$ cat src/rtl/riscv_pkg.sv
// Shared encodings for the writeback/commit path: result-source select,
// load-size codes, commit FSM states and the latched load-format record.
package riscv_pkg;

    typedef enum logic [2:0] {
        WB_ALU   = 3'd0,
        WB_MEM   = 3'd1,
        WB_LINK  = 3'd2,
        WB_IMM   = 3'd3,
        WB_PCOFF = 3'd4
    } wb_sel_e;

    typedef enum logic [1:0] {
        LD_B = 2'd0,
        LD_H = 2'd1,
        LD_W = 2'd2,
        LD_D = 2'd3
    } ld_size_e;

    typedef enum logic [0:0] {
        ST_IDLE     = 1'b0,
        ST_WAIT_MEM = 1'b1
    } state_e;

    typedef struct packed {
        logic [4:0] rd;
        ld_size_e   size;
        logic       uns;
        logic [2:0] offset;
    } ld_meta_t;

endpackage

$ cat src/rtl/load_align.sv
// Load data formatter: picks the addressed lane of the returned word and sign/zero extends it.
// Latency: combinational.
// Backpressure: none (pure function of its inputs).
module load_align
    import riscv_pkg::*;
#(
    parameter int N = 32
) (
    input  logic [N-1:0] i_data,
    input  logic [1:0]   i_size,
    input  logic         i_unsigned,
    input  logic [2:0]   i_offset,
    output logic [N-1:0] o_data
);

    localparam logic [2:0] LANE_MASK = 3'(N/8 - 1);

    ld_size_e     w_size;
    logic [2:0]   w_lane;
    logic [N-1:0] w_sh;

    always_comb begin
        w_size = ld_size_e'(i_size);
        // A doubleword on a 32-bit datapath degenerates to a word load.
        if (N == 32 && w_size == LD_D) begin
            w_size = LD_W;
        end

        case (w_size)
            LD_B:    w_lane = i_offset;
            LD_H:    w_lane = {i_offset[2:1], 1'b0};
            LD_W:    w_lane = {i_offset[2], 2'b00};
            default: w_lane = 3'b000;
        endcase
        w_lane = w_lane & LANE_MASK;
        w_sh   = i_data >> {w_lane, 3'b000};

        case (w_size)
            LD_B:    o_data = i_unsigned ? N'(w_sh[7:0])  : N'($signed(w_sh[7:0]));
            LD_H:    o_data = i_unsigned ? N'(w_sh[15:0]) : N'($signed(w_sh[15:0]));
            LD_W:    o_data = i_unsigned ? N'(w_sh[31:0]) : N'($signed(w_sh[31:0]));
            default: o_data = w_sh;
        endcase
    end

endmodule

$ cat src/rtl/wb_commit_stage.sv
// Writeback/commit: selects the result, waits for load data, writes the RF and counts retirements.
// Latency: one cycle from accept (or from mem_rvalid for loads) to rf_we.
// Backpressure: in_ready drops while a load is outstanding, during flush and in reset.
module wb_commit_stage
    import riscv_pkg::*;
#(
    parameter int N     = 32,
    parameter int CNT_W = 64
) (
    input  logic             clk,
    input  logic             rst_n,
    input  logic             in_valid,
    output logic             in_ready,
    input  logic [N-1:0]     alu_out,
    input  logic [N-1:0]     return_addr,
    input  logic [N-1:0]     imm_out,
    input  logic [N-1:0]     pc_signed_offset,
    input  logic [2:0]       wb_sel,
    input  logic [4:0]       rd,
    input  logic [1:0]       ld_size,
    input  logic             ld_unsigned,
    input  logic [2:0]       ld_offset,
    input  logic             mem_rvalid,
    input  logic [N-1:0]     mem_rdata,
    input  logic             flush,
    output logic             rf_we,
    output logic [4:0]       rf_waddr,
    output logic [N-1:0]     rf_wdata,
    output logic             fwd_valid,
    output logic [4:0]       fwd_addr,
    output logic [N-1:0]     fwd_data,
    output logic [CNT_W-1:0] instret
);

    state_e           r_state;
    state_e           w_state_nxt;
    ld_meta_t         r_ld;
    logic             r_rdy;
    logic             r_we;
    logic [4:0]       r_waddr;
    logic [N-1:0]     r_wdata;
    logic [CNT_W-1:0] r_instret;

    logic             w_accept;
    logic             w_commit;
    logic             w_ld_latch;
    logic [4:0]       w_caddr;
    logic [N-1:0]     w_cdata;
    logic [N-1:0]     w_src;
    logic [N-1:0]     w_ld_data;

    // r_rdy is low through reset and comes up on the first edge after release.
    assign in_ready = r_rdy & ~flush;
    assign w_accept = in_valid & in_ready;

    load_align #(.N(N)) u_load_align (
        .i_data     (mem_rdata),
        .i_size     (r_ld.size),
        .i_unsigned (r_ld.uns),
        .i_offset   (r_ld.offset),
        .o_data     (w_ld_data)
    );

    always_comb begin
        case (wb_sel_e'(wb_sel))
            WB_LINK:  w_src = return_addr;
            WB_IMM:   w_src = imm_out;
            WB_PCOFF: w_src = pc_signed_offset;
            default:  w_src = alu_out;
        endcase
    end

    always_comb begin
        w_state_nxt = r_state;
        w_commit    = 1'b0;
        w_ld_latch  = 1'b0;
        w_caddr     = rd;
        w_cdata     = w_src;
        case (r_state)
            ST_IDLE: begin
                if (w_accept) begin
                    if (wb_sel_e'(wb_sel) == WB_MEM) begin
                        w_ld_latch  = 1'b1;
                        w_state_nxt = ST_WAIT_MEM;
                    end else begin
                        w_commit = 1'b1;
                    end
                end
            end
            ST_WAIT_MEM: begin
                // Flush wins over a load return arriving in the same cycle.
                if (flush) begin
                    w_state_nxt = ST_IDLE;
                end else if (mem_rvalid) begin
                    w_commit    = 1'b1;
                    w_caddr     = r_ld.rd;
                    w_cdata     = w_ld_data;
                    w_state_nxt = ST_IDLE;
                end
            end
            default: w_state_nxt = ST_IDLE;
        endcase
    end

    always_ff @(posedge clk or negedge rst_n) begin
        if (!rst_n) begin
            r_state   <= ST_IDLE;
            r_rdy     <= 1'b0;
            r_ld      <= '0;
            r_we      <= 1'b0;
            r_waddr   <= '0;
            r_wdata   <= '0;
            r_instret <= '0;
        end else begin
            r_state <= w_state_nxt;
            r_rdy   <= (w_state_nxt == ST_IDLE);
            if (w_ld_latch) begin
                r_ld <= '{rd: rd, size: ld_size_e'(ld_size), uns: ld_unsigned, offset: ld_offset};
            end
            r_we <= w_commit & (w_caddr != 5'd0);
            if (w_commit) begin
                r_waddr   <= w_caddr;
                r_wdata   <= w_cdata;
                r_instret <= r_instret + CNT_W'(1);
            end
        end
    end

    assign rf_we     = r_we;
    assign rf_waddr  = r_waddr;
    assign rf_wdata  = r_wdata;
    assign fwd_valid = r_we;
    assign fwd_addr  = r_waddr;
    assign fwd_data  = r_wdata;
    assign instret   = r_instret;

endmodule
$ cat config.mk
export PLATFORM = ihp-sg13g2
export DESIGN_NAME = wb_commit_stage
export DESIGN_NICKNAME = d
export VERILOG_FILES = /design/src/rtl/riscv_pkg.sv /design/src/rtl/load_align.sv /design/src/rtl/wb_commit_stage.sv
export SDC_FILE = /design/constraint.sdc
export NUM_CORES = 1
export LEC_CHECK = 0
export ABC_CLOCK_PERIOD_IN_PS = 1860
export BUFFER_PORTS_ARGS = -buffer_cell sg13g2_buf_4
export CORE_ASPECT_RATIO = 0.75
export CORE_MARGIN = 18
export CORE_UTILIZATION = 51
export DETAILED_ROUTE_END_ITERATION = 12
export PLACE_DENSITY = 0.93
export REMOVE_ABC_BUFFERS = 1
export SLEW_MARGIN = 40
export SYNTH_ARGS = -nofsm -noshare
export SYNTH_HDL_FRONTEND = slang
export SYNTH_SLANG_ARGS = --single-unit
$ cat constraint.sdc
create_clock -name clk -period 1.86 [get_ports clk]
set_clock_uncertainty 0.1 [all_clocks]
set_input_delay 0.186 -clock clk [delete_from_list [all_inputs] [get_ports clk]]
set_output_delay 0.186 -clock clk [all_outputs]
set_load 0.02 [all_outputs]
$ cat ihp-sg13g2_excerpts/config.mk
# Excerpt of ihp-sg13g2/config.mk
# A value set with ?= is a default, which the design's own settings replace.
export DONT_USE_CELLS += \
sg13g2_lgcp_1 \
sg13g2_sighold \
sg13g2_slgcp_1 \
sg13g2_dfrbp_2
export CORE_MARGIN ?= 17.5
export PLACE_DENSITY ?= 0.65
export MIN_ROUTING_LAYER    ?= Metal2
export MAX_ROUTING_LAYER    ?= Metal5
$ cat ihp-sg13g2_excerpts/tech.lef
# Excerpt of ihp-sg13g2/lef/sg13g2_tech.lef
LAYER Metal2
  TYPE ROUTING ;
  DIRECTION VERTICAL ;
  PITCH 0.48 ;
  WIDTH 0.20 ;
END Metal2
LAYER Metal3
  TYPE ROUTING ;
  DIRECTION HORIZONTAL ;
  PITCH 0.42 ;
  WIDTH 0.20 ;
END Metal3
LAYER Metal4
  TYPE ROUTING ;
  DIRECTION VERTICAL ;
  PITCH 0.48 ;
  WIDTH 0.20 ;
END Metal4
LAYER Metal5
  TYPE ROUTING ;
  DIRECTION HORIZONTAL ;
  PITCH 0.42 ;
  WIDTH 0.20 ;
END Metal5
# Excerpt of ihp-sg13g2/lef/sg13g2_stdcell.lef
SITE CoreSite
  CLASS CORE ;
  SIZE 0.48 BY 3.78 ;
END CoreSite
$ cat ihp-sg13g2_excerpts/setRC.tcl
# Excerpt of ihp-sg13g2/setRC.tcl
# kohm/um and pF/um, for estimates until the routed wires are extracted.
set_layer_rc -layer Metal2 -resistance 2.53519E-03 -capacitance 1.69121E-04
set_layer_rc -layer Metal3 -resistance 1.54329E-03 -capacitance 1.82832E-04
set_layer_rc -layer Metal4 -resistance 6.31424E-04 -capacitance 1.66454E-04
set_layer_rc -layer Metal5 -resistance 6.84051E-04 -capacitance 8.57431E-05
set_wire_rc -signal -resistance 2.07259E-03 -capacitance 1.73072E-04
set_wire_rc -clock -resistance 2.48603E-03 -capacitance 1.44812E-04
$ cat ihp-sg13g2_excerpts/cells.lib
/* Excerpt of the cell library that the flow read, with its values unchanged. Cells: for some kinds
   of gate, the type with the most instances after synthesis of the first run. It also covers part
   of the worst setup path after layout of the first run. Delay tables are given for some arcs of
   that path. Where several tables fit an arc's edges, the slowest sets its delay; tables that set
   no delay on this path are left out. Everything else is left out. */
/* ihp-sg13g2/lib/sg13g2_stdcell_typ_1p20V_25C.lib */
library (sg13g2_stdcell_typ_1p20V_25C) {
  delay_model : table_lookup;
  capacitive_load_unit (1,pf);
  leakage_power_unit : "1pW";
  time_unit : "1ns";
  voltage_unit : "1V";
  input_threshold_pct_fall : 50;
  input_threshold_pct_rise : 50;
  nom_temperature : 25;
  nom_voltage : 1.2;
  output_threshold_pct_fall : 50;
  output_threshold_pct_rise : 50;
  slew_lower_threshold_pct_fall : 20;
  slew_lower_threshold_pct_rise : 20;
  slew_upper_threshold_pct_fall : 80;
  slew_upper_threshold_pct_rise : 80;
  operating_conditions (sg13g2_stdcell_typ_1p20V_25C) {
    process : 1;
    temperature : 25;
    voltage : 1.2;
  }
  lu_table_template (TIMING_DELAY_7x7ds1) {
    variable_1 : input_net_transition;
    variable_2 : total_output_net_capacitance;
  }
  cell (sg13g2_buf_1) {
    area : 7.2576;
    cell_leakage_power : 110.317;
    pin (X) {
      direction : "output";
      function : "A";
      max_capacitance : 0.3;
      timing () {
        related_pin : "A";
        timing_sense : positive_unate;
        timing_type : combinational;
        cell_fall (TIMING_DELAY_7x7ds1) {
          index_1 ("0.0186, 0.0966, 0.174, 0.3294, 0.6408, 1.263, 2.5074");
          index_2 ("0.001, 0.0234, 0.039, 0.0648, 0.108, 0.18, 0.3");
          values ( \
            "0.0526983, 0.107891, 0.142774, 0.200168, 0.296146, 0.455843, 0.722237", \
            "0.0854813, 0.142136, 0.177085, 0.234525, 0.330515, 0.491617, 0.756459", \
            "0.105421, 0.163464, 0.198522, 0.256115, 0.352066, 0.511884, 0.778005", \
            "0.132725, 0.194589, 0.229552, 0.287209, 0.383192, 0.54323, 0.809102", \
            "0.16867, 0.237272, 0.27227, 0.32979, 0.425438, 0.585066, 0.851331", \
            "0.212305, 0.292907, 0.329177, 0.387075, 0.482603, 0.641712, 0.908017", \
            "0.262584, 0.362418, 0.402889, 0.463657, 0.559591, 0.719389, 0.985341" \
          );
        }
      }
    }
    pin (A) {
      direction : "input";
      capacitance : 0.00226339;
    }
  }
  cell (sg13g2_dfrbpq_1) {
    area : 48.9888;
    cell_leakage_power : 510.516;
    pin (Q) {
      direction : "output";
      function : "IQ";
      max_capacitance : 0.3;
    }
    pin (CLK) {
      direction : "input";
      capacitance : 0.00276968;
    }
    pin (D) {
      direction : "input";
      capacitance : 0.00141962;
    }
    pin (RESET_B) {
      direction : "input";
      capacitance : 0.00508666;
    }
    ff (IQ,IQN) {
      clear : "RESET_B'";
      clocked_on : "CLK";
      next_state : "D";
    }
  }
  cell (sg13g2_nand2_1) {
    area : 7.2576;
    cell_leakage_power : 81.2456;
    pin (Y) {
      direction : "output";
      function : "!(A*B)";
      max_capacitance : 0.3;
    }
    pin (A) {
      direction : "input";
      capacitance : 0.00288593;
    }
    pin (B) {
      direction : "input";
      capacitance : 0.00297812;
    }
  }
  cell (sg13g2_nand2_2) {
    area : 10.8864;
    pin (Y) {
      direction : "output";
      function : "!(A*B)";
      max_capacitance : 0.6;
      timing () {
        related_pin : "B";
        timing_sense : negative_unate;
        timing_type : combinational;
        cell_fall (TIMING_DELAY_7x7ds1) {
          index_1 ("0.0186, 0.0966, 0.174, 0.3294, 0.6408, 1.263, 2.5074");
          index_2 ("0.001, 0.0468, 0.078, 0.1296, 0.216, 0.36, 0.6");
          values ( \
            "0.0335398, 0.133185, 0.199677, 0.309473, 0.493418, 0.799786, 1.31017", \
            "0.0573555, 0.170153, 0.237361, 0.347459, 0.53152, 0.838136, 1.34871", \
            "0.0707263, 0.201703, 0.271956, 0.383336, 0.567648, 0.874229, 1.38559", \
            "0.0874377, 0.253501, 0.332187, 0.450887, 0.638709, 0.946017, 1.45676", \
            "0.109149, 0.33448, 0.431088, 0.567201, 0.771483, 1.08904, 1.60204", \
            "0.141235, 0.454795, 0.580609, 0.752435, 0.993675, 1.34648, 1.8855", \
            "0.190172, 0.620193, 0.797667, 1.02807, 1.33693, 1.76615, 2.37824" \
          );
        }
      }
    }
    pin (A) {
      direction : "input";
      capacitance : 0.00559162;
    }
    pin (B) {
      direction : "input";
      capacitance : 0.00571313;
    }
  }
  cell (sg13g2_o21ai_1) {
    area : 9.072;
    pin (Y) {
      direction : "output";
      function : "!((A1+A2)*B1)";
      max_capacitance : 0.3;
      timing () {
        related_pin : "B1";
        timing_sense : negative_unate;
        timing_type : combinational;
        when : "(!A1 * A2)";
        cell_rise (TIMING_DELAY_7x7ds1) {
          index_1 ("0.0186, 0.0966, 0.174, 0.3294, 0.6408, 1.263, 2.5074");
          index_2 ("0.001, 0.0234, 0.039, 0.0648, 0.108, 0.18, 0.3");
          values ( \
            "0.0262113, 0.103863, 0.156151, 0.242507, 0.386914, 0.627693, 1.0289", \
            "0.049992, 0.147256, 0.200681, 0.287231, 0.43188, 0.672791, 1.0747", \
            "0.0625123, 0.18345, 0.241251, 0.329751, 0.474512, 0.715363, 1.11694", \
            "0.0802571, 0.241576, 0.311932, 0.411152, 0.56194, 0.803997, 1.20556", \
            "0.103777, 0.328262, 0.421662, 0.547293, 0.722422, 0.979961, 1.38616", \
            "0.13537, 0.446501, 0.576663, 0.744918, 0.972709, 1.28196, 1.72688", \
            "0.176977, 0.604649, 0.788552, 1.02673, 1.33513, 1.7471, 2.29607" \
          );
        }
      }
    }
    pin (A1) {
      direction : "input";
      capacitance : 0.00337155;
    }
    pin (A2) {
      direction : "input";
      capacitance : 0.0033406;
    }
    pin (B1) {
      direction : "input";
      capacitance : 0.00320963;
    }
  }
}
# [After elaboration in Yosys (flattened, before gate mapping)]
# Cells that the tools add are included.
[totals] wordCells=50 register_bits=114 input_bits=179 output_inout_bits=141
[classes] shift=1 addsub=1 reduce_logical=2 n_eq_ne=7 bitwise=6 muxes=23
[op_table] operator="$mux W32" count=5
[op_table] operator="$pmux W32 S3" count=1
[op_table] operator="$add A64 B1 Y64 const B" count=1
[op_table] operator="$pmux W32 S2" count=1
[op_table] operator="$shr A32 B5 Y32" count=1
[op_table] operator="$mux W5" count=3
[op_table] operator="$mux W1" count=9
[op_table] operator="$eq A3 B2 Y1 const B" count=2
[op_table] operator="$pmux W2 S3" count=1
[op_table] operator="$reduce_bool A5 Y1" count=1
[op_table] operator="$eq A2 B2 Y1 const B" count=2
[op_table] operator="$pmux W1 S2" count=2
[op_table] operator="$and A1 B1 Y1" count=3
[op_table] operator="$eq A3 B1 Y1 const B" count=1
[op_table] operator="$eq A3 B3 Y1 const B" count=1
[op_table] operator="$not A1 Y1" count=3
[op_table] operator="$eq A2 B1 Y1 const B" count=1
[op_table] operator="$logic_not A2 Y1" count=1
[op_table] operator="$mux W2" count=1

# [Longest topological paths before layout]
# Gate-level depths: netlist of the first run.
[logic_depth] depth_word=10 depth_mapped=8 depth_no_buf=5

# [Hierarchy]
# Synthesis of the first run repeated with hierarchy kept, for this count alone.
[unflattened] hier_cells=820 hier_area_um2=13024.1
[by_module_without_submodules] module="wb_commit_stage" seq_area_each_um2=5633.7 area_per_inst_um2=11703.5 cells_per_inst=720 instances=1
[by_module_without_submodules] module="load_align" seq_area_each_um2=0.0 area_per_inst_um2=1320.6 cells_per_inst=100 instances=1

# [Least setup slack after synthesis of the first run]
# Ideal clock, no wire load.
[synth_timing] path_type="reg2reg" from="register r_instret[35] (netlist: instret[35])" to="register r_instret[55] (netlist: instret[55])" stages_incl_launch_ff=9 synth_period_minus_slack_ps=1432 t_required_ps=1634 path_buffers=3 path_slack_ps=428 setup_time_ps=126 arrival_ps=1206 path_cell_list="dfrbpq_1 and3_1 buf_4 and4_1 buf_2 buf_4 nand4_1 nor4_1 xor2_1"
[synth_via] elab_chain_len=1
[synth_rtl] element="from (decl)" line="wb_commit_stage.sv:42" source="logic [CNT_W-1:0] r_instret;"
[synth_rtl] element="from (signal assigned)" line="wb_commit_stage.sv:124" source="r_instret <= r_instret + CNT_W'(1);"
[synth_rtl] element="$add A64 B1 Y64" line="wb_commit_stage.sv:124"
# No other way between the ends.
# A chain may end at the register's enable or synchronous reset.

# [Worst setup path after layout of the first run]
[layout_timing] from="register r_state" to="register r_wdata[25] (netlist: fwd_data[25])"
[layout_via] elab_chain_len=2 elab_cells_between_ends=3 classes_between="2 x mux; 1 x bitwise"
[layout_rtl] element="from (decl)" line="wb_commit_stage.sv:35" source="state_e r_state;"
[layout_rtl] element="from (signal assigned)" line="wb_commit_stage.sv:115" source="r_state <= w_state_nxt;"
[layout_rtl] element="$not A1 Y1"
[layout_rtl] element="$pmux W1 S2" line="wb_commit_stage.sv:79" source="case (r_state)"
[layout_rtl] element="to (signal assigned)" line="wb_commit_stage.sv:123" source="r_wdata <= w_cdata;"
[layout_rtl] element="to (decl)" line="wb_commit_stage.sv:41" source="logic [N-1:0] r_wdata;"
# Parallel ways exist; a longest one is shown, timed or not.

# [Cells and area after synthesis of the first run, for the excerpt's cell types]
[synth_cell_usage] lib_cell="dfrbpq_1" count=114 total_area_um2=5584.7
[synth_cell_usage] lib_cell="nand2_1" count=77 total_area_um2=558.8
[synth_cell_usage] lib_cell="buf_1" count=64 total_area_um2=464.5
[synth_cell_usage] lib_cell="o21ai_1" count=20 total_area_um2=181.4
[synth_cell_usage] lib_cell="other types (32)" count=475 total_area_um2=5973.0
[synth_cell_usage] lib_cell="total" count=750 total_area_um2=12762.5

# [Worst setup path after layout of the first run, arc by arc]
# With extracted wires. A load is pins plus wire; the timer also models wire resistance, so a delay can differ from the table's value at that load.
[layout_path_start] path_type="reg2reg" launch_clk_at_ns=0.3635
[layout_arcs] lib_cell="dfrbpq_1" pins="CLK to Q" edges="rise to rise" wire_delay_in_ns=0.0000 input_transition_ns=0.0280 fanout=2 output_load_pF=0.0134 cell_delay_ns=0.1969
[layout_arcs] lib_cell="nor2b_1" pins="B_N to Y" edges="rise to rise" wire_delay_in_ns=0.0003 input_transition_ns=0.0631 fanout=3 output_load_pF=0.0229 cell_delay_ns=0.2196
[layout_arcs] lib_cell="nand2_2" pins="B to Y" edges="rise to fall" wire_delay_in_ns=0.0004 input_transition_ns=0.2013 fanout=4 output_load_pF=0.0224 cell_delay_ns=0.1375
[layout_arcs] lib_cell="buf_2" pins="A to X" edges="fall to fall" wire_delay_in_ns=0.0002 input_transition_ns=0.0962 fanout=8 output_load_pF=0.0530 cell_delay_ns=0.1664
[layout_arcs] lib_cell="buf_1" pins="A to X" edges="fall to fall" wire_delay_in_ns=0.0011 input_transition_ns=0.0905 fanout=8 output_load_pF=0.0347 cell_delay_ns=0.1645
[layout_arcs] lib_cell="o21ai_1" pins="B1 to Y" edges="fall to rise" wire_delay_in_ns=0.0004 input_transition_ns=0.1132 fanout=1 output_load_pF=0.0047 cell_delay_ns=0.0694
[layout_arcs] lib_cell="a221oi_1" pins="C1 to Y" edges="rise to fall" wire_delay_in_ns=0.0000 input_transition_ns=0.0871 fanout=1 output_load_pF=0.0035 cell_delay_ns=0.0550
[layout_arcs] lib_cell="dlygate4sd3_1" pins="A to X" edges="fall to fall" wire_delay_in_ns=0.0000 input_transition_ns=0.0852 fanout=1 output_load_pF=0.0045 cell_delay_ns=0.4079
[layout_arcs] lib_cell="a221oi_1" pins="B1 to Y" edges="fall to rise" wire_delay_in_ns=0.0000 input_transition_ns=0.0410 fanout=1 output_load_pF=0.0184 cell_delay_ns=0.2591
[layout_capture] arrival_ns=2.0429 t_required_ns=1.9272 path_slack_ns=-0.1157

==> metrics.txt, run 1 <==
outcome complete, but fails checks; failing checks fanout limit, setup timing; Place WS 0.117 ns; latest clock arrival within the worst-skew pair 0.36 ns; CP arrival 2.04 ns; total iterations of the first detailed-routing run 5; Power Density 470 mW/mm^2; gpl congestion 0.604; antenna viol nets, final 0; Tmin final 1.98 ns; Syn. warnings 1; slowest stage delay, CP 0.41 ns; max_cap viols 0; die span in x 219 microns; mux contribution to synthesized area 7.80%; CTS tree built; hold path start alu_out[28]; # port buffers 318; launch point of the worst reg-to-reg path r_state$_DFF_PN0_; critical path type register to register; Worst Hold End fwd_data[28]$_DFFE_PN0P_; fmax 506 MHz; Seq/Total Area, Yosys 43.8%; Yosys reg bits 114; Required @ worst endpoint 1.93 ns; Slew @ Worst Pin 0.396 ns; Area Overhead vs Synth 54.2%; Slowest cell on crit path dlygate4sd3_1; Max clock buf depth 3; final setup violation count 1; total gr overflow 0; Vias 8173; worst vdd ir 12.5 mV; Chip Height 173 microns; Residual DRC 0; kind of start point of the critical path register; synth unique cells 36; Antenna diodes 0; crit-path cells nor2b_1 > nand2_2 > buf_2 > buf_1 > o21ai_1 > a221oi_1 > dlygate4sd3_1 > a221oi_1; ys flop type dfrbpq_1; CP Capture Type register; WHS Path Cells 3; share of cells above drive strength 1 33.2%; post-detail-place hpwl 31700 microns; Final Util 79.3%; initial antenna violation count 0; worst-path fanout max 8; CTS buffer count 49; Hold Slack 0.00399 ns; fin nets 1365; first-pass GRT wire length 64400 microns; Slew Limit Fails 0; Most common cell on crit path a221oi_1; Mean Syn Cell Area 17.0 sq um; Gate Count Post-Synth 750; Core Rows 36; hold crit path type primary input to register; synthesized area 0.0128 sq mm; Reg clk slew, reported paths 0.03 ns; xor/xnor cell area share of the yosys netlist 7.28%; IO Pins 320; period utilization 106%; Leak Pwr 544 nW; via/cell ratio 6.82; CORE AREA 0.0248 sq mm; simple-gate portion of the synthesized area 21.4%; largest net degree at the start of global routing 17; vias in the first global route 7993; n_taps 0; r2r endpoint fwd_data[25]$_DFFE_PN0P_; worst rel slew slack 84.2%; max-fanout violation count 1; flop-to-flop setup slack -0.12 ns; Fillers 889; final worst slack -0.116 ns; clock tree root buffer cell buf_8; CTS Sinks 114; Reg2Reg Depth 8; Total GRT Usage 15.0%; routed len/inst 37.6 microns; H-tree depth 5; 1st-iter DRT viols 754; drt total wl 45000 microns; post-synthesis compound-gate area fraction 10.9%; main combinational cell family by area after synthesis simple AND/OR/NAND/NOR gates; Starting Density 51.4%; Fin. Hold Viols 0; die area 0.0378 sq mm
per-stage QoR:
step | power, mW | std cells | TNS, ns | area [sq um]
2_1_floorplan | 4.47 | 647 | -19.35 | 11800
3_3_place_gp | 5.38 | 1075 | 0 | 17200
3_5_place_dp | 5.44 | 1075 | 0 | 17200
4_1_cts | 9.13 | 1185 | 0 | 19600
5_1_grt | 9.50 | 1198 | -0.192 | 19700
6_report | 9.26 | 1198 | -0.116 | 19700
cell families after synthesis:
kind of cell,Yosys count
mux,45
simple gates,289
compound gates,115
xor+xnor,64
flops,114
buf+inv,123
cell type report:
cell class              instances  area (sq um)  share of cell area (%)
flip-flops and latches        114          5580                    28.4
clock inverters                14          76.2                   0.387
inverters                      20           111                   0.562
clock buffers                  49          1500                    7.64
repair buffers                488          6330                    32.2
multi-input cells             513          6070                    30.8
synth_stat cells (all sizes together) (20+ instances only):
cell type | count | area share (%)
dfrbpq | 114 | 44
nand2 | 77 | 4.4
nand2b | 20 | 1.5
a221oi | 55 | 6.3
inv | 20 | 0.87
nor2 | 24 | 1.4
xor2 | 48 | 5.5
a21oi | 29 | 2.2
nor4 | 52 | 4.9
buf | 103 | 7.9
and2 | 24 | 1.7
mux2 | 36 | 5.1
o21ai | 20 | 1.4
nand3 | 23 | 1.6
nand4 | 31 | 2.6
sequential cells by signal, indices dropped and copies added (netlist names):
signal,cells
instret,64
r_ld,10
fwd_data,32
fwd_addr,5
r_rdy,1
fwd_valid,1
r_state,1
worst max-delay path: cells and delay by family, from the launching register on:
family	cells	cell delay, ns
AOI/OAI and AO/OA	3	0.38
buffers and inverters	3	0.74
DFF	1	0.20
and+or+nand+nor	2	0.36
report_power, final:
part           total [mW]  internal [mW]  switching, mW
clock network        3.65           2.57           1.08
logic                1.78          0.942          0.834
registers            3.83           3.62          0.210
total                9.26           7.13           2.12
worst max-delay path by stage:
stage	from	to	slack, ns	depth (start not counted)
floorplan	instret[0]$_DFFE_PN0P_	instret[29]$_DFFE_PN0P_	-0.56	4
global placement	instret[10]$_DFFE_PN0P_	instret[44]$_DFFE_PN0P_	0.21	6
detailed placement	instret[10]$_DFFE_PN0P_	instret[38]$_DFFE_PN0P_	0.12	6
CTS	instret[10]$_DFFE_PN0P_	instret[38]$_DFFE_PN0P_	0.03	6
global route	r_state$_DFF_PN0_	fwd_data[25]$_DFFE_PN0P_	-0.17	8
finish	r_state$_DFF_PN0_	fwd_data[25]$_DFFE_PN0P_	-0.12	8
per-layer routing:
metal	track usage, %	wire, microns	vias to the layer above
Metal4	1.95	4250	17
Metal2	38.0	22300	3889
Metal5	0	168	-
Metal1	-	-	3690
Metal3	21.9	18300	577
timing repair:
item / in CTS / in global routing
setup buffers: 0 / 13
hold endpoints to repair: 39 / 0
setup endpoints to repair: 0 / 37
hold buffers: 47 / 0
gates resized for setup: 0 / 5
cell usage in the layout, fill, tap and decap left out, types with 2 or more instances in the layout:
master	synthesis	routed
o21ai_1	20	20
inv_1	19	33
nand2_2	0	2
nor3_2	2	2
nand2b_1	19	19
a21o_1	10	10
nor2_1	23	22
xnor2_1	16	16
a221oi_1	55	55
nand4_1	31	31
and2_1	24	24
buf_1	64	108
a21oi_2	3	3
dfrbpq_1	114	114
nor3_1	14	14
or3_1	2	2
xor2_1	48	48
a21oi_1	26	26
nor2b_1	6	6
buf_4	11	321
buf_16	0	16
mux4_1	9	9
and4_1	7	7
nor4_1	47	47
nor2_2	1	2
mux2_1	36	36
buf_8	9	34
buf_2	19	11
nand3_1	23	23
nand2_1	77	75
and3_1	4	4
nor4_2	5	5
dlygate4sd3_1	0	47
(Power assumes the default switching activity.)
==> run 2: changes to the inputs <==
ABC_CLOCK_PERIOD_IN_PS = 1600   (was 1860)
CORE_UTILIZATION = 46   (was 51)
CTS_CLUSTER_DIAMETER = 200   (was default)
PLACE_DENSITY = 0.89   (was 0.93)
clock period = 1.6 ns   (was 1.86 ns; I/O delays follow)
==> run 2 against run 1 <==
Effect of this change: the run still ends with fanout limit, setup timing unresolved; critical path type unchanged; first-iteration DRC count up 11%; critical path depth shrank 2; via count is 4.6% higher; sequential share of layout area down 1.4 points; fmax grew 21%; utilization fell by 2.1 points; combinational power increased by 19%; setup slack better by 0.081 ns; global-route usage down 0.44 points.
==> metrics.txt, run 2 (synthesis gave the netlist of run 1 again) <==
outcome complete, but fails checks; failing checks fanout limit, setup timing; Metal2 usage 36.7%; Core Rows 37; Reg clk slew, reported paths 0.02 ns; share of cells above drive strength 1 35.2%; busiest grt layer Metal2; Vias 8550; Metal4 WL 4230 microns; n_taps 0; drt total wl 47700 microns; die area 0.0412 sq mm; Antenna diodes 0; CTS buffer count 49; slowest stage delay, CP 0.25 ns; Metal2 wire length 24100 microns; final worst slack -0.0351 ns; Max clock buf depth 3; fin nets 1431; total gr overflow 0; die span in x 228 microns; max_cap viols 0; CTS tree built; Fin. Hold Viols 0; IO Pins 320; kind of start point of the critical path register; Fillers 974; Chip Height 180 microns; Cells after DPL 1111; total iterations of the first detailed-routing run 5; max reg flops 64; vias in the first global route 8274; H-tree depth 5; Required @ worst endpoint 1.73 ns; Tmin final 1.64 ns; antenna viol nets, final 0; largest net degree at the start of global routing 17; routed wl Metal3 19400 microns; CP delay by family, top simple AND/OR/NAND/NOR gates; Slowest cell on crit path dfrbpq_1; most common cell after layout, fill and taps aside buf_4; Starting Density 47.5%; period utilization 102%; post-detail-place hpwl 32900 microns; CP arrival 1.77 ns; Slew Limit Fails 0; flop-to-flop setup slack -0.04 ns; hold crit path type primary input to register; CORE AREA 0.0269 sq mm; Power Density 522 mW/mm^2; critical path type register to register; Leak Pwr 625 nW; GRT Metal3 Usage 21.3%; Slew @ Worst Pin 0.271 ns; fmax 612 MHz; Post-Layout Cell Count 1264; RSZ-0062 raised after global routing true; via/cell ratio 6.76; DP Area 0.0176 sq mm; PnR Total Power 10.8 mW; most frequent cells in the layout 331 x buf_4, 122 x buf_1, 111 x dfrbpq_1; Metal4 GRT Util 1.81%; design area 0.0207 sq mm; clock tree root buffer cell buf_8; Residual DRC 0; max-fanout violation count 1; initial antenna violation count 0; # port buffers 318; Area Overhead vs Synth 62.5%; worst-path fanout max 7; final setup violation count 1; first-pass GRT wire length 67700 microns; CTS Sinks 114; latest clock arrival within the worst-skew pair 0.37 ns; Total GRT Usage 14.5%; worst rel slew slack 89.2%; 1st-iter DRT viols 839; CP Capture Type register; crit-path cells nand4_1 > nor4_2 > buf_2 > nand4_1 > nor4_2 > xnor2_1; Buffers & Inverters on Critical Path 1; gpl congestion 0.599; worst vdd ir 23.1 mV; routed len/inst 37.8 microns
run 2: changes by cell type in the layout (fill, tap and decap cells not counted), moves of 3 or more:
cell and change:
dlygate4sd3_1 +25, nor4_1 -13, buf_8 +6, buf_1 +14, buf_4 +10, dfrbpq_1 -3
buf_2 +11, dfrbpq_2 +3, nor4_2 +13
run 2: cell type report:
| class | count | area (sq um) | area share (%) |
|---|---|---|---|
| multi-input cells | 513 | 6220 | 30.0 |
| clock buffers | 49 | 1500 | 7.25 |
| inverters | 20 | 111 | 0.534 |
| flip-flops and latches | 114 | 5590 | 27.0 |
| clock inverters | 14 | 76.2 | 0.368 |
| repair buffers | 554 | 7230 | 34.9 |
run 2: tightest hold or removal path, delay by kind of cell:
family                 cells  cell delay [ns]
buffers and inverters      1             0.07
and+or+nand+nor            2             0.14
AOI/OAI and AO/OA          1             0.06
run 2: routing by layer:
metal	up-vias	share of wire, %
Metal5	-	0.073
Metal4	6	8.9
Metal3	589	41
Metal2	4138	50
Metal1	3817	-
run 2: worst paths after layout:
path                                              start                       to  cells after the start
max in group asynchronous                         rst_n  instret[20]$_DFFE_PN0P_                      4
worst max-delay path            instret[51]$_DFFE_PN0P_  instret[58]$_DFFE_PN0P_                      6
min in group asynchronous                         rst_n     r_ld[10]$_DFFE_PN0P_                      3
worst min register to register  instret[63]$_DFFE_PN0P_  instret[63]$_DFFE_PN0P_                      1
worst min-delay path                         alu_out[5]  fwd_data[5]$_DFFE_PN0P_                      4
worst max register to register  instret[51]$_DFFE_PN0P_  instret[58]$_DFFE_PN0P_                      6
run 2: stage by stage:
stage / setup TNS [ns] / utilization, % / setup slack [ns] / hold slack, ns
2_1_floorplan: -42.27 / - / -0.815 / 0.157
3_3_place_gp: 0 / 65.5 / 0.0218 / 0.172
3_5_place_dp: -1.42 / 65.5 / -0.0898 / 0.174
4_1_cts: 0 / 75.8 / 0.00746 / 0.00270
5_1_grt: -0.393 / 77.2 / -0.0851 / 0.00831
6_report: -0.0351 / 77.2 / -0.0351 / 0.0182
run 2: where the power goes:
group / switching (mW) / internal (mW)
clock: 1.26 / 2.98
combinational: 0.984 / 1.13
sequential: 0.245 / 4.21
run 2: timing repair:
action,CTS,global route
endpoints found under the setup margin,23,77
pin swaps,2,13
setup buffers,3,16
hold endpoints to repair,47,2
hold buffers,69,3
gates resized for setup,3,32
==> run 3: changes to the inputs <==
SETUP_SLACK_MARGIN = 0.4   (was default)
==> run 3 against run 2 <==
Effect of this change: highest routed layer unchanged; sequential power is essentially flat; utilization grew 9.5 points; routed wire length grew 19%; the run still ends with fanout limit, setup timing unresolved; die area is the same; critical path type unchanged; global-route usage grew 1.6 points; power grew 5.2%; hold slack lost 0.0044 ns; count of clock-buffer cells in the layout is the same; sequential share of layout area shrank 2.8 points; first-iteration DRC count grew 38%; design area grew 12%.
==> metrics.txt, run 3 (synthesis gave the netlist of run 1 again) <==
outcome complete, but fails checks; failing checks fanout limit, setup timing; PnR Total Power 11.4 mW; largest net degree at the start of global routing 17; Antenna diodes 0; Max clock buf depth 3; worst rel slew slack 86.9%; critical path type register to register; fmax 585 MHz; final worst slack -0.108 ns; WHS Path Cells 3; # port buffers 318; Final Util 86.7%; DP Area 0.0176 sq mm; max-fanout violation count 1; share of cells above drive strength 1 44.8%; total gr overflow 0; n_taps 0; Required @ worst endpoint 1.74 ns; period utilization 107%; CP arrival 1.84 ns; Buffers & Inverters on Critical Path 11; slowest stage delay, CP 0.21 ns; Cells after DPL 1111; vias in the first global route 8823; Worst Hold End fwd_data[26]$_DFFE_PN0P_; design area 0.0233 sq mm; CTS buffer count 49; worst vdd ir 10.7 mV; Post-Layout Cell Count 1357; fin nets 1524; Metal2 wire length 28100 microns; kind of start point of the critical path register; total iterations of the first detailed-routing run 5; final setup violation count 19; Core Rows 37; Slew @ Worst Pin 0.329 ns; CTS Sinks 114; IO Pins 320; Vias 9550; Chip Height 180 microns; clock tree root buffer cell buf_8; CORE AREA 0.0269 sq mm; Tmin final 1.71 ns; routed wl Metal3 21300 microns; hold crit path type primary input to register; Metal4 WL 7480 microns; Starting Density 47.5%; post-detail-place hpwl 32900 microns; most common cell after layout, fill and taps aside buf_4; Leak Pwr 541 nW; worst-path fanout max 2; Slowest cell on crit path nand4_1; Reg2Reg Depth 14; most frequent cells in the layout 332 x buf_4, 144 x buf_1, 92 x dfrbpq_1; Reg clk slew, reported paths 0.03 ns; gpl congestion 0.599; initial antenna violation count 0; r2r endpoint instret[13]$_DFFE_PN0P_; crit-path cells nand4_1 > buf_1 > buf_1 > buf_2 > buf_1 > buf_2 > buf_2 > buf_2 > buf_1 > buf_2 > buf_8 > buf_1 > nor3_2 > xnor2_1; die area 0.0412 sq mm; H-tree depth 5; Slew Limit Fails 0; CTS tree built; routed len/inst 42.0 microns; latest clock arrival within the worst-skew pair 0.37 ns; RSZ-0062 raised after global routing true; 1st-iter DRT viols 1160; Place WS -0.0898 ns; hold path start pc_signed_offset[26]; antenna viol nets, final 0; CP Capture Type register; Total GRT Usage 16.1%; Residual DRC 0; first-pass GRT wire length 74300 microns; flop-to-flop setup slack -0.11 ns; max_cap viols 0; die span in x 228 microns; launch point of the worst reg-to-reg path instret[9]$_DFFE_PN0P_; via/cell ratio 7.04; CP delay by family, top buffers and inverters; Fin. Hold Viols 0; Power Density 489 mW/mm^2; Area Overhead vs Synth 82.5%; max reg flops 64; drt total wl 56900 microns
-- run 3: worst reg2reg max path, delay by kind of cell, from the launching register on --
kind                      cells  stage delay (ns)
xor gates and xnor gates      1             0.11
buffers and inverters        11             0.86
DFF                           1             0.19
and+or+nand+nor               2             0.29
-- run 3: worst max-delay path by stage --
stage / start / slack, ns / depth (start not counted) / endpoint
after CTS: instret[11]$_DFFE_PN0P_ / 0.16 / 8 / instret[40]$_DFFE_PN0P_
after global placement: instret[9]$_DFFE_PN0P_ / 0.02 / 7 / instret[28]$_DFFE_PN0P_
after floorplan: instret[0]$_DFFE_PN0P_ / -0.82 / 4 / instret[29]$_DFFE_PN0P_
final: instret[9]$_DFFE_PN0P_ / -0.11 / 14 / instret[13]$_DFFE_PN0P_
after global routing: instret[10]$_DFFE_PN0P_ / -0.16 / 14 / instret[13]$_DFFE_PN0P_
after detailed placement: instret[11]$_DFFE_PN0P_ / -0.09 / 7 / instret[28]$_DFFE_PN0P_
-- run 3: cell type report --
cell class,instances,area [sq um]
Clock buffer,49,1500
Clock inverter,14,76.2
Fill cell,695,3560
Inverter,20,111
Multi-Input combinational cell,513,6760
Sequential cell,114,5620
Timing Repair Buffer,647,9220
-- run 3: per-layer routing --
layer,part of all wire [%],global-route usage (%)
Metal5,0.17,0
Metal4,13,2.38
Metal3,37,22.6
Metal2,49,41.5
-- run 3: metrics by stage --
stage                     TNS, ns  hold slack (ns)
after floorplan            -42.27            0.157
after global placement          0            0.172
after detailed placement    -1.42            0.174
after CTS                       0          0.00254
after global routing        -2.42         0.000880
final                      -0.896           0.0138
-- run 3: what timing repair did --
action,in CTS,in global routing
gates resized for setup,160,118
hold endpoints to repair,47,2
hold buffers,68,4
setup buffers,77,34
setup endpoints to repair,100,109
pin swaps,79,71
-- run 3: power by group --
part / switching, mW / internal (mW)
sequential: 0.249 / 4.23
combinational: 1.19 / 1.38
clock: 1.34 / 2.99
total: 2.79 / 8.59
